File: src/rtl/usb_rx_pkt_ctrl.sv
// Packet sequencer: pops receiver FIFO bytes, classifies by PID, decodes tokens and streams DATA payload minus CRC16.
// Completion/abort pulses land one cycle after resolution; payload pops stall while the out register is held by !out_ready.
module usb_rx_pkt_ctrl #(
  parameter int MAX_DATA = 64,
  parameter int LEN_W    = 7
) (
  input  logic             clk,
  input  logic             rst,
  input  logic [7:0]       rx_data,
  input  logic             rx_empty,
  input  logic             rcving,
  input  logic             rx_error,
  output logic             r_enable,
  output logic [7:0]       out_data,
  output logic             out_valid,
  input  logic             out_ready,
  output logic             pkt_done,
  output logic             pkt_err,
  output logic [3:0]       pkt_pid,
  output logic [LEN_W-1:0] pkt_len,
  output logic [6:0]       tok_addr,
  output logic [3:0]       tok_endp,
  output logic             busy
);

  typedef enum logic [3:0] {
    S_IDLE, S_PID, S_TOK1, S_TOK2, S_HS, S_WEND, S_DATA, S_DONE, S_ERR
  } state_t;

  state_t     state, state_nxt;
  logic [7:0] pid_q;
  logic [7:0] h0, h1;
  logic [1:0] hold_cnt;
  logic       pop;
  logic       end_cond;
  logic       pid_ok;
  logic       abort;
  logic       data_pop;
  logic       len_ovf;
  logic       shift_out;

  assign end_cond = !rcving && rx_empty;
  assign pid_ok   = (pid_q[7:4] == ~pid_q[3:0]);
  assign abort    = rx_error && (state != S_IDLE) && (state != S_ERR);
  // A pop with both slots full displaces the oldest byte into the out register.
  assign data_pop = !rx_empty && ((hold_cnt != 2'd2) || !out_valid || out_ready);
  assign len_ovf  = (hold_cnt == 2'd2) && (pkt_len == LEN_W'(MAX_DATA));
  assign shift_out = (state == S_DATA) && pop && (hold_cnt == 2'd2) && !len_ovf;

  always_ff @(posedge clk or posedge rst) begin
    if (rst) state <= S_IDLE;
    else     state <= state_nxt;
  end

  always_comb begin
    state_nxt = state;
    unique case (state)
      S_IDLE: if (!rx_empty) state_nxt = S_PID;
      S_PID: begin
        if (!pid_ok) begin
          state_nxt = S_ERR;
        end else begin
          unique case (pid_q[3:0])
            4'b0001, 4'b1001, 4'b1101: state_nxt = S_TOK1;
            4'b0011, 4'b1011:          state_nxt = S_DATA;
            4'b0010, 4'b1010, 4'b1110: state_nxt = S_HS;
            default:                   state_nxt = S_ERR;
          endcase
        end
      end
      S_TOK1: begin
        if (!rx_empty)     state_nxt = S_TOK2;
        else if (end_cond) state_nxt = S_ERR;
      end
      S_TOK2: begin
        if (!rx_empty)     state_nxt = S_WEND;
        else if (end_cond) state_nxt = S_ERR;
      end
      S_HS, S_WEND: begin
        if (!rx_empty)     state_nxt = S_ERR;
        else if (end_cond) state_nxt = S_DONE;
      end
      S_DATA: begin
        if (data_pop && len_ovf) state_nxt = S_ERR;
        else if (end_cond)       state_nxt = (hold_cnt == 2'd2) ? S_DONE : S_ERR;
      end
      S_DONE: if (!out_valid) state_nxt = S_IDLE;
      S_ERR:  if (end_cond)   state_nxt = S_IDLE;
      default: state_nxt = S_IDLE;
    endcase
    if (abort) state_nxt = S_ERR;
  end

  always_comb begin
    pop = 1'b0;
    unique case (state)
      S_IDLE, S_TOK1, S_TOK2, S_ERR: pop = !rx_empty;
      S_DATA:                        pop = data_pop;
      default:                       pop = 1'b0;
    endcase
    if (abort) pop = 1'b0;
  end

  assign r_enable = pop && !rst;
  assign busy     = (state != S_IDLE);

  always_ff @(posedge clk or posedge rst) begin
    if (rst) begin
      pkt_done  <= 1'b0;
      pkt_err   <= 1'b0;
      pkt_pid   <= '0;
      pkt_len   <= '0;
      tok_addr  <= '0;
      tok_endp  <= '0;
      out_data  <= '0;
      out_valid <= 1'b0;
      pid_q     <= '0;
      h0        <= '0;
      h1        <= '0;
      hold_cnt  <= '0;
    end else begin
      pkt_done <= (state == S_DONE) && (state_nxt == S_IDLE);
      pkt_err  <= (state == S_ERR) && (state_nxt == S_IDLE);

      if ((state == S_IDLE) && pop) begin
        pid_q    <= rx_data;
        pkt_pid  <= rx_data[3:0];
        pkt_len  <= '0;
        hold_cnt <= '0;
      end

      if ((state == S_TOK1) && pop) begin
        tok_addr    <= rx_data[6:0];
        tok_endp[0] <= rx_data[7];
      end
      if ((state == S_TOK2) && pop) tok_endp[3:1] <= rx_data[2:0];

      if ((state == S_DATA) && pop) begin
        h0 <= rx_data;
        h1 <= h0;
        if (hold_cnt != 2'd2) hold_cnt <= hold_cnt + 2'd1;
      end

      if (out_valid && out_ready) out_valid <= 1'b0;
      if (shift_out) begin
        out_data  <= h1;
        out_valid <= 1'b1;
        pkt_len   <= pkt_len + LEN_W'(1);
      end
      // Any abort drops the pending byte.
      if (state_nxt == S_ERR) out_valid <= 1'b0;
    end
  end

endmodule

File: config.mk
export PLATFORM = asap7
export DESIGN_NAME = usb_rx_pkt_ctrl
export DESIGN_NICKNAME = d
export VERILOG_FILES = /design/src/rtl/usb_rx_pkt_ctrl.sv
export SDC_FILE = /design/constraint.sdc
export NUM_CORES = 1
export LEC_CHECK = 0
export ABC_AREA = 1
export ABC_CLOCK_PERIOD_IN_PS = 330
export CORE_UTILIZATION = 55
export CORNER = BC
export CTS_CLUSTER_DIAMETER = 15
export DETAILED_ROUTE_END_ITERATION = 6
export DONT_BUFFER_PORTS = 1
export HOLD_SLACK_MARGIN = 5.0
export PLACE_DENSITY = 0.73
export SETUP_SLACK_MARGIN = 5.0
export SLEW_MARGIN = 20
export SYNTH_ARGS = -nofsm -noshare
export SYNTH_HDL_FRONTEND = slang
export SYNTH_SLANG_ARGS = --single-unit
File: constraint.sdc
# times in ps, capacitances in fF
create_clock -name clk -period 330 [get_ports clk]
set_input_delay 66 -clock clk [delete_from_list [all_inputs] [get_ports clk]]
set_output_delay 66 -clock clk [all_outputs]
set_load 5 [all_outputs]
==> results.txt, run 1 <==
The run finished with clean final reports. The post-detailed-route wirelength per cell came out at 1.761 um. The terminus of the critical flop-to-flop path is pkt_len[0]$_DFFE_PP0P_. Cells with a size suffix above 1 make up 13.55% of the layout.

The area occupied by multi-input gates is 24.10 sq um. Summed over all failing endpoints, the final setup total negative slack is 0 ps. The fill cell total of the finished layout came out at 504. After clock tree synthesis, the setup repair step added 0 buffers. The initial core utilization is 56.32%.

The data required time at the worst endpoint came out at 264 ps. The worst register-to-register path has a depth of 9. The mean post-synth cell area came out at 0.1386 sq um. In this run the tool buffered the top-level ports with 0 buffer cells. Leaving out fill and tap cells, the most frequent cells in the layout are DFFASRHQNx1_ASAP7_75t_R, TIEHIx1_ASAP7_75t_R, INVx1_ASAP7_75t_R, NAND2x1_ASAP7_75t_R, AO21x1_ASAP7_75t_R. The total inserted antenna cells came out at 0.

The kind of critical path is flop to output pin. The root buffer cell chosen for the clock tree is BUFx2_ASAP7_75t_R. The area of placed instances came out at 54.37 sq um. The worst relative slew slack came out at 55.44%. After synthesis the netlist holds a flip-flop and latch count of 59.

The floorplan step defined a die boundary enclosing 135.0 sq um. The maximum operating frequency is 3208 MHz. The post-DP HPWL came out at 679 um. Wires add up to 877 um.

The clock-pin transition on the worst setup and hold timing paths is 23 ps. The highest ir drop seen on vdd came out at 0.003221 V. The final clock period utilization by the worst path came out at 94.47%. The clock network latency to the later pin of the worst-skew pair came out at 44 ps. The number of I/O pins is 49.

The worst flop-to-flop path startpoint is state[1]$_DFF_PP0_. The count of cells resized by post-cts repair is 0. Across the run, the number of max-cap violations was 0. The antenna violation net count after detailed routing came out at 0. The number of core rows came out at 35.

The netlist area before placement is 50.87 sq um. The average via count per standard cell came out at 6.333. The number of setup violations in the final report came out at 0.

The tightest min-delay check is of the input port to flop type. After synthesis, the netlist uses 26 different library cells. For the pin with the worst max-slew slack, the measured transition is 142.6 ps. The post-synthesis sequential area ratio came out at 43.97%. The post-synthesis to final-layout area growth came out at 9.887%. The area of all placed cells without fillers is 55.90 sq um. Registers take 22.37 sq um. The clock passes through at most 2 buffers. In this run the number of H-tree levels came out at 3. Across all layers, the routed design uses 3,154 vias. Once layout is complete, the utilization of the core stands at 61.89%.

The register-to-register setup slack came out at 48 ps. The width of the die came out at 11.62 um. At the end of routability-driven placement, the weighted congestion stood at 0.5464. On the final layout, the worst clock skew is 3.667 ps. The final period demand of the worst path is 311.7 ps. In this run the worst setup path begins at state[1]$_DFF_PP0_. The total routing usage reported by global routing came out at 8.435%. The DRC violation total after the first TritonRoute iteration is 98. The type of destination of the critical path is an output pin.

The total clock sinks is 59. The first detailed-routing pass took 3 iterations. In this run the power density over the cells is 13,630 nW/um^2. TritonCTS built the clock tree. From bottom edge to top edge, the die measures 11.62 um. Setup repair after global routing left no endpoint under its margin. Clock tree synthesis inserted a total of 9 buffers. The number of max-slew violations in the final report is 0.

The number of buffers added to fix hold violations after cts came out at 0. The number of hold-slack violations in the final timing report is 0. The leakage power total came out at 28.36 nW. The overall power of the completed layout is 0.7616 mW.

The number of global-route vias before repair is 2,976. The core area is 90.32 sq um. Summed over all layers, the global routing overflow is 0. In the final design database the tool counted 438 nets. The first-pass GRT wire length is 1465 um. In the routed design, unresolved DRC markers number 0. Entering global routing, the biggest net connects 38 pins. The count of synthesis-stage warnings from yosys is 1. The count of mapped cells out of synthesis came out at 367. In this run the worst path has a maximum fanout of 12. STA puts the critical path data arrival time at 246 ps. STA classifies the critical path startpoint as a flop.

The critical path ends at r_enable.
[layer usage]
| metal | global-route usage, % | vias up | wire length (um) |
|---|---|---|---|
| M4 | 2.542 | 42 | 80 |
| M6 | 0 | 0 | 0 |
| M5 | 2.816 | 0 | 41 |
| M3 | 16.93 | 172 | 433 |
| M2 | 19.13 | 1744 | 322 |
| M7 | 0 | - | 0 |
| M1 | - | 1196 | - |
[flip-flops by register name, indices dropped and copies added (netlist names)]
signal     cells
pid_q          5
h1             8
out_valid      1
hold_cnt       2
tok_endp       4
pkt_pid        3
state          4
pkt_err        1
h0             8
tok_addr       7
out_data       8
pkt_done       1
pkt_len        7
[synthesized netlist by cell type (all sizes together)]
master / count / area share, %
BUF: 16 / 2.9
AOI21: 21 / 4.8
AND3: 6 / 1.0
NAND3: 6 / 1.9
AOI22: 1 / 0.29
AND2: 8 / 1.5
XNOR2: 4 / 1.3
OAI21: 33 / 7.6
INV: 62 / 5.6
DFFASRHQN: 59 / 44
NOR2: 44 / 8.4
TIEHI: 1 / 0.086
AND4: 1 / 0.20
NOR3: 5 / 1.6
OA21: 3 / 0.60
XOR2: 4 / 1.3
NAND2: 54 / 10
AO21: 39 / 6.7
[worst min path at each step]
stage                            from                       to  slack [ps]  depth (start not counted)
CTS                        rx_data[6]     pid_q[6]$_DFFE_PP0P_          19                          1
finish                     rx_data[7]  tok_endp[0]$_DFFE_PP0P_          20                          1
detailed placement  h1[4]$_DFFE_PP0P_  out_data[4]$_DFFE_PP0P_          38                          1
global placement    h1[2]$_DFFE_PP0P_  out_data[2]$_DFFE_PP0P_          38                          1
global route               rx_data[6]     pid_q[6]$_DFFE_PP0P_          16                          1
floorplan           h1[0]$_DFFE_PP0P_  out_data[0]$_DFFE_PP0P_          37                          1
[logic make-up after synthesis]
group | synth area share [%]
simple gates | 24.88
buf+inv | 8.570
flops | 43.97
compound gates | 19.98
other cells | 0.08598
xor+xnor | 2.522
[layout make-up]
| class | count | share of cell area [%] |
|---|---|---|
| clock buffer | 12 | 2.321 |
| clock inverter | 3 | 0.4173 |
| multi-input combinational | 229 | 43.11 |
| inverter | 62 | 5.138 |
| tie | 59 | 4.617 |
| timing repair buffer | 4 | 0.7303 |
| tap | 70 | 3.652 |
| sequential | 59 | 40.01 |
[worst max-delay path, cell delays in order (launching register included)]
cell and delay, ps:
DFFASRHQNx1_ASAP7_75t_R 81, INVx6_ASAP7_75t_R 13, NAND2x2_ASAP7_75t_R 13, NOR2x2_ASAP7_75t_R 25, OA21x2_ASAP7_75t_R 21, OAI21x1_ASAP7_75t_R 18
NOR2x1_ASAP7_75t_R 25
[power breakdown]
group | switching [mW] | total (mW) | internal [mW]
Clock | 0.101 | 0.197 | 0.0954
Combinational | 0.173 | 0.270 | 0.0963
Sequential | 0.0423 | 0.295 | 0.253
[stage by stage]
stage / hold WS (ps) / worst slack [ps] / instances
2_1_floorplan: 36.80 / 87.50 / 425
3_3_place_gp: 38.26 / 55.91 / 483
3_5_place_dp: 38.29 / 51.68 / 483
4_1_cts: 18.65 / 17.75 / 498
5_1_grt: 16.34 / 8.926 / 498
6_report: 19.87 / 18.26 / 498
No activity file was read; power rests on OpenSTA's default activity.
==> run 2: changes to the inputs <==
--- a/config.mk
+++ b/config.mk
@@ -6,14 +6,14 @@
 export NUM_CORES = 1
 export LEC_CHECK = 0
 export ABC_AREA = 1
-export ABC_CLOCK_PERIOD_IN_PS = 330
-export CORE_UTILIZATION = 55
+export CORE_ASPECT_RATIO = 1.5
+export CORE_UTILIZATION = 50
 export CORNER = BC
 export CTS_CLUSTER_DIAMETER = 15
 export DETAILED_ROUTE_END_ITERATION = 6
 export DONT_BUFFER_PORTS = 1
 export HOLD_SLACK_MARGIN = 5.0
-export PLACE_DENSITY = 0.73
+export PLACE_DENSITY = 0.68
 export SETUP_SLACK_MARGIN = 5.0
 export SLEW_MARGIN = 20
 export SYNTH_ARGS = -nofsm -noshare
==> results.txt, run 2 (synthesis results as in run 1) <==
The flow ran to the end, and the final reports show no timing, DRC or antenna violations. The post-DP HPWL is 753.3 um. The largest buffer count on any clock path came out at 2. On the final layout, the worst hold slack is 19.42 ps. After clock tree synthesis, the setup repair step added 0 buffers. The root buffer cell is BUFx4_ASAP7_75t_R.

The first-pass iteration count of the detailed router is 3. The DRC violation total after the first TritonRoute iteration is 33. In this run the static leakage power is 28.90 nW. The initial core utilization came out at 51.01%.

The number of global-route vias before repair is 3,007. The slew at the pin closest to its max-slew limit came out at 87.81 ps. Dividing the final minimum period by the clock period gives 94.16%. The worst relative slew slack came out at 72.56%.

The M3 layer wire length in the routed design came out at 537 um. The worst-case reg-to-reg path depth came out at 8. The number of core rows is 45. The startpoint type of the worst setup path is a flop. The max-capacitance violation count came out at 0. The layout net count is 439. Setup violations remaining at the end of the flow were counted as 0. The number of hold-slack violations in the final timing report was 0. The count of cells resized by post-cts repair came out at 0. The final setup skew is 2.667 ps. The power per standard cell area is 14,370 nW/um^2. The kind of critical path is flop to output pin. The number of max-slew violations in the final report is 0. The count of buffers inserted at the top-level ports came out at 0. The data required time at the worst endpoint is 264 ps. For this run, design rule violations remaining after detail routing come to 0. The antenna violation net count after detailed routing came out at 0. The number of I/O pins is 49. The maximum fanout along the worst path came out at 12. The total routing usage reported by global routing is 8.493%. The core area is 99.73 sq um. In the final layout, the share of cells above drive strength 1 is 13.95%. The average via count per standard cell came out at 6.088. The clock network latency to the later pin of the worst-skew pair is 46 ps. The total inserted antenna cells came out at 0.

The clock tree synthesis step divided the H-tree into 3 levels. In the layout the commonest cells are DFFASRHQNx1_ASAP7_75t_R, TIEHIx1_ASAP7_75t_R, INVx1_ASAP7_75t_R, NAND2x1_ASAP7_75t_R, AO21x1_ASAP7_75t_R. At the end of routability-driven placement, the weighted congestion stood at 0.5250. The pin count of the biggest net entering global routing is 31. Counting every sink on the clock net gives 59. Setup repair after global routing left no endpoint under its margin. For the worst setup path, the data arrival time is 245 ps. The first-pass GRT wire length came out at 1514 um. The height of the chip came out at 14.35 um. The number of clock buffers inserted by TritonCTS came out at 9. The routed wire length on M4 came out at 77 um. The number of buffers added to fix hold violations after cts is 0.

The clock period could shrink to 310.7 ps. In the final layout, the registers with the most flip-flops are h0 (8), h1 (8), out_data (8). The highest ir drop seen on vdd is 0.003543 V. The min-delay analysis places its worst path in the category input port to flop. The total routed wirelength came out at 952 um. From synthesis to final layout, the design area changed by 12.15%. The width of the die is 10.24 um.

The setup TNS is 0 ps. The M2 wire length is 289 um. The number of instances on the worst hold path is 1.

The detailed router placed 3,166 vias in this run. The post-detailed-route wirelength per cell is 1.831 um. After clock tree synthesis, the clock-pin slew on the worst setup and hold paths is 16 ps. The maximum operating frequency came out at 3218 MHz. The leftover overflow at the end of global routing is 0. The die covers 146.9 sq um. STA classifies the critical path endpoint as an output pin.

TritonCTS built the clock tree.
==> run 2: routing by layer <==
layer	part of all wire (%)	GRT usage [%]
M6	0	0
M2	30	15.61
M3	56	18.56
M5	5.0	3.756
M7	0	0
M4	8.1	3.317
==> run 2: layout make-up <==
| cell class | instances | area (sq um) |
|---|---|---|
| Tie cell | 59 | 2.581 |
| Inverter | 62 | 2.872 |
| Clock inverter | 2 | 0.1604 |
| Tap cell | 90 | 2.624 |
| Sequential cell | 59 | 22.37 |
| Multi-Input combinational cell | 229 | 24.10 |
| Clock buffer | 14 | 1.910 |
| Timing Repair Buffer | 5 | 0.4374 |
| Fill cell | 569 | 42.68 |
==> run 2: metrics by stage <==
step	setup WS (ps)	instances	area, sq um	total power [mW]	util (%)
after floorplan	87.50	425	53.41	0.5676	-
after global placement	53.60	504	54.98	0.5728	55.13
after detailed placement	51.02	504	54.98	0.5750	55.13
after CTS	18.62	520	57.05	0.8237	57.21
after global routing	9.851	520	57.05	0.8456	57.21
final	19.28	520	57.05	0.8198	57.21
==> run 2: path summary, 6_finish.rpt <==
path / from / to / slack (ps)
setup / recovery: state[3]$_DFF_PP0_ / r_enable / 19
min in group asynchronous: rst / h0[1]$_DFFE_PP0P_ / 31
hold reg to reg: h1[1]$_DFFE_PP0P_ / out_data[1]$_DFFE_PP0P_ / 36
hold / removal: rx_data[1] / tok_addr[1]$_DFFE_PP0P_ / 19
setup reg to reg: state[3]$_DFF_PP0_ / pkt_len[1]$_DFFE_PP0P_ / 42
max in group asynchronous: rst / pkt_len[6]$_DFFE_PP0P_ / 276
==> run 2: worst max-delay path, stage by stage, from the launching register on <==
cell	delay, ps
DFFASRHQNx1_ASAP7_75t_R	72
NAND2x1_ASAP7_75t_R	31
NOR2x2_ASAP7_75t_R	28
OA21x2_ASAP7_75t_R	21
OAI21x1_ASAP7_75t_R	19
NOR2x1_ASAP7_75t_R	25
==> run 2: report_power, final <==
group          switching [mW]  total (mW)  internal (mW)
Sequential             0.0420       0.296          0.254
Combinational           0.176       0.272         0.0963
Clock                   0.103       0.252          0.149
==> run 3: changes to the inputs <==
--- a/config.mk
+++ b/config.mk
@@ -6,7 +6,7 @@
 export NUM_CORES = 1
 export LEC_CHECK = 0
 export ABC_AREA = 1
-export CORE_ASPECT_RATIO = 1.5
+export CORE_MARGIN = 1.5
 export CORE_UTILIZATION = 50
 export CORNER = BC
 export CTS_CLUSTER_DIAMETER = 15
==> results.txt, run 3 (synthesis results as in run 1) <==
The flow ran to the end, and the final reports show no timing, DRC or antenna violations. In this run the remaining antenna-violating nets after routing total 0. The number of buffers added to fix hold violations after cts came out at 0. The count of buffers inserted at the top-level ports came out at 0. The family with the most delay on the worst path is flip-flops. The master of the slowest instance on the critical path is DFFASRHQNx1_ASAP7_75t_R. The sequential cell area is 22.37 sq um. The worst path uses 94.68% of the clock period. Power comes to 0.7532 mW. The total inserted antenna cells came out at 0. The worst relative slew slack is 40.48%. The number of max-slew violations in the final report is 0. The power per standard cell area came out at 13,440 nW/um^2. TritonCTS built the clock tree.

The slew at the pin closest to its max-slew limit is 190.5 ps. The startpoint type of the worst setup path is a flop. The area occupied by multi-input gates is 24.10 sq um. Relative to the synthesized area, the layout overhead comes to 10.15%. The final period demand of the worst path is 312.4 ps. The max-capacitance violation count came out at 0. Counting the fill cells in the layout gives 534.

The number of buffers added for setup after CTS came out at 0. The M3 layer wire length in the routed design is 424 um. Setup repair after global routing left no endpoint under its margin. The count of cells resized by post-cts repair came out at 0. Static timing analysis puts the maximum clock frequency at 3201 MHz.

Of the cells placed in the final design, the portion with a size suffix greater than 1 is 13.75%. The largest buffer count on any clock path came out at 2. The final setup skew is 5.199 ps. The net count of the finished layout is 438. The number of I/O pins is 49. The H-tree depth reported by CTS came out at 3. The leakage power total is 28.18 nW. The initial core utilization is 52.11%. The first-pass GRT wire length is 1414 um. Buffers inserted during clock tree synthesis total 9.

Setup violations remaining at the end of the flow were counted as 0. STA classifies the critical path endpoint as an output pin. The least setup slack across all paths after layout is 17.57 ps.

The largest registers in the layout are h0 (8), h1 (8), out_data (8). The area of all placed cells without fillers came out at 56.03 sq um. The worst-case IR drop observed on VDD is 0.003421 V. Data on the critical path is required at its endpoint by 264 ps. The critical path is of the flop to output pin type.

The clock-pin transition on the worst setup and hold timing paths came out at 29 ps. The total routing usage reported by global routing came out at 6.599%. The post-DP HPWL came out at 691.4 um. The global placement routability congestion is 0.5426. The library cells used most frequently in the layout, excluding fill and tap cells, are DFFASRHQNx1_ASAP7_75t_R, TIEHIx1_ASAP7_75t_R, INVx1_ASAP7_75t_R, NAND2x1_ASAP7_75t_R, AO21x1_ASAP7_75t_R. The average via count per standard cell is 6.277. Entering global routing, the biggest net connects 60 pins. The first-pass iteration count of the detailed router is 3. The first routing iteration left 85 violations.

The remaining routing DRC violations came out at 0. Dividing the detail-routed wire length by the instance count gives 1.794 um. The M2 wire length came out at 326 um. Walking the worst path, the cells encountered are INVx6 > NAND2x2 > NOR2x2 > OA21x2 > OAI21x1 > NOR2x1.

The core region is 97.63 sq um. The worst slack at placement came out at 51.96 ps. The die covers 171.2 sq um. Detailed routing inserted a total of 3,145 vias. Summed over all layers, the routed wires come to 899 um. The number of hold-slack violations in the final timing report is 0. Data on the critical path arrives at its endpoint at 246 ps. The total clock sinks is 59. The buffering stage count on the worst path with inverters included came out at 1. The width of the die is 13.09 um.

Global routing finished with a remaining overflow of 0. The area of placed instances came out at 54.37 sq um. The routed wire length on M4 is 96 um. The number of global-route vias before repair is 2,836.

The root buffer cell is BUFx2_ASAP7_75t_R. The number of core rows is 36. The min-delay analysis places its worst path in the category input port to flop.

For this run, the slowest stage of the critical path takes 81 ps. The clock network latency to the later pin of the worst-skew pair is 47 ps. In this run the worst path has a maximum fanout of 12. The die is 13.09 um tall. The setup TNS is 0 ps.
run 3: where the power goes:
group	internal (mW)	leakage, nW	switching [mW]	total [mW]
registers	0.253	6.85	0.0416	0.295
logic	0.0960	20.3	0.173	0.269
clock network	0.0710	1.06	0.119	0.190
total	0.420	28.2	0.333	0.753
run 3: per-stage QoR:
stage	hold slack, ps	util [%]	instances
2_1_floorplan	36.80	-	425
3_3_place_gp	38.27	55.69	485
3_5_place_dp	38.68	55.69	485
4_1_cts	16.27	57.39	501
5_1_grt	14.26	57.39	501
6_report	17.78	57.39	501
run 3: routing by layer:
layer  vias up  GRT usage, %  share of wire (%)
M6           0             0                  0
M7           -             0                  0
M1        1197             -                  -
M2        1728         14.74                 36
M3         171         12.55                 47
M5           0         2.788                5.7
M4          49         2.429                 11
run 3: worst reg2reg max path, stage delays in order (launching register included):
cell and delay (ps):
DFFASRHQNx1_ASAP7_75t_R 81, INVx6_ASAP7_75t_R 14, NAND2x2_ASAP7_75t_R 14, NOR2x2_ASAP7_75t_R 24, OA21x2_ASAP7_75t_R 22, OAI21x1_ASAP7_75t_R 19
NOR2x2_ASAP7_75t_R 14, NAND2x2_ASAP7_75t_R 34, NAND2x2_ASAP7_75t_R 28, OAI21x1_ASAP7_75t_R 15
run 3: final cells by class:
type,count,share of cell area (%)
multi-input cells,229,43.01
flip-flops and latches,59,39.92
inverters,62,5.126
tie cells,59,4.606
well taps,72,3.747
clock buffers,10,1.587
clock inverters,6,1.379
repair buffers,4,0.6245
run 3: path summary, 6_finish.rpt:
path,startpoint,end,slack [ps],depth (start not counted)
min in group asynchronous,rst,state[1]$_DFF_PP0_,24,2
min,rx_data[1],tok_addr[1]$_DFFE_PP0P_,18,1
max,state[1]$_DFF_PP0_,r_enable,18,6
max reg2reg,state[1]$_DFF_PP0_,pkt_len[1]$_DFFE_PP0P_,51,9
min reg2reg,h0[1]$_DFFE_PP0P_,h1[1]$_DFFE_PP0P_,35,1
max in group asynchronous,rst,out_data[3]$_DFFE_PP0P_,241,2
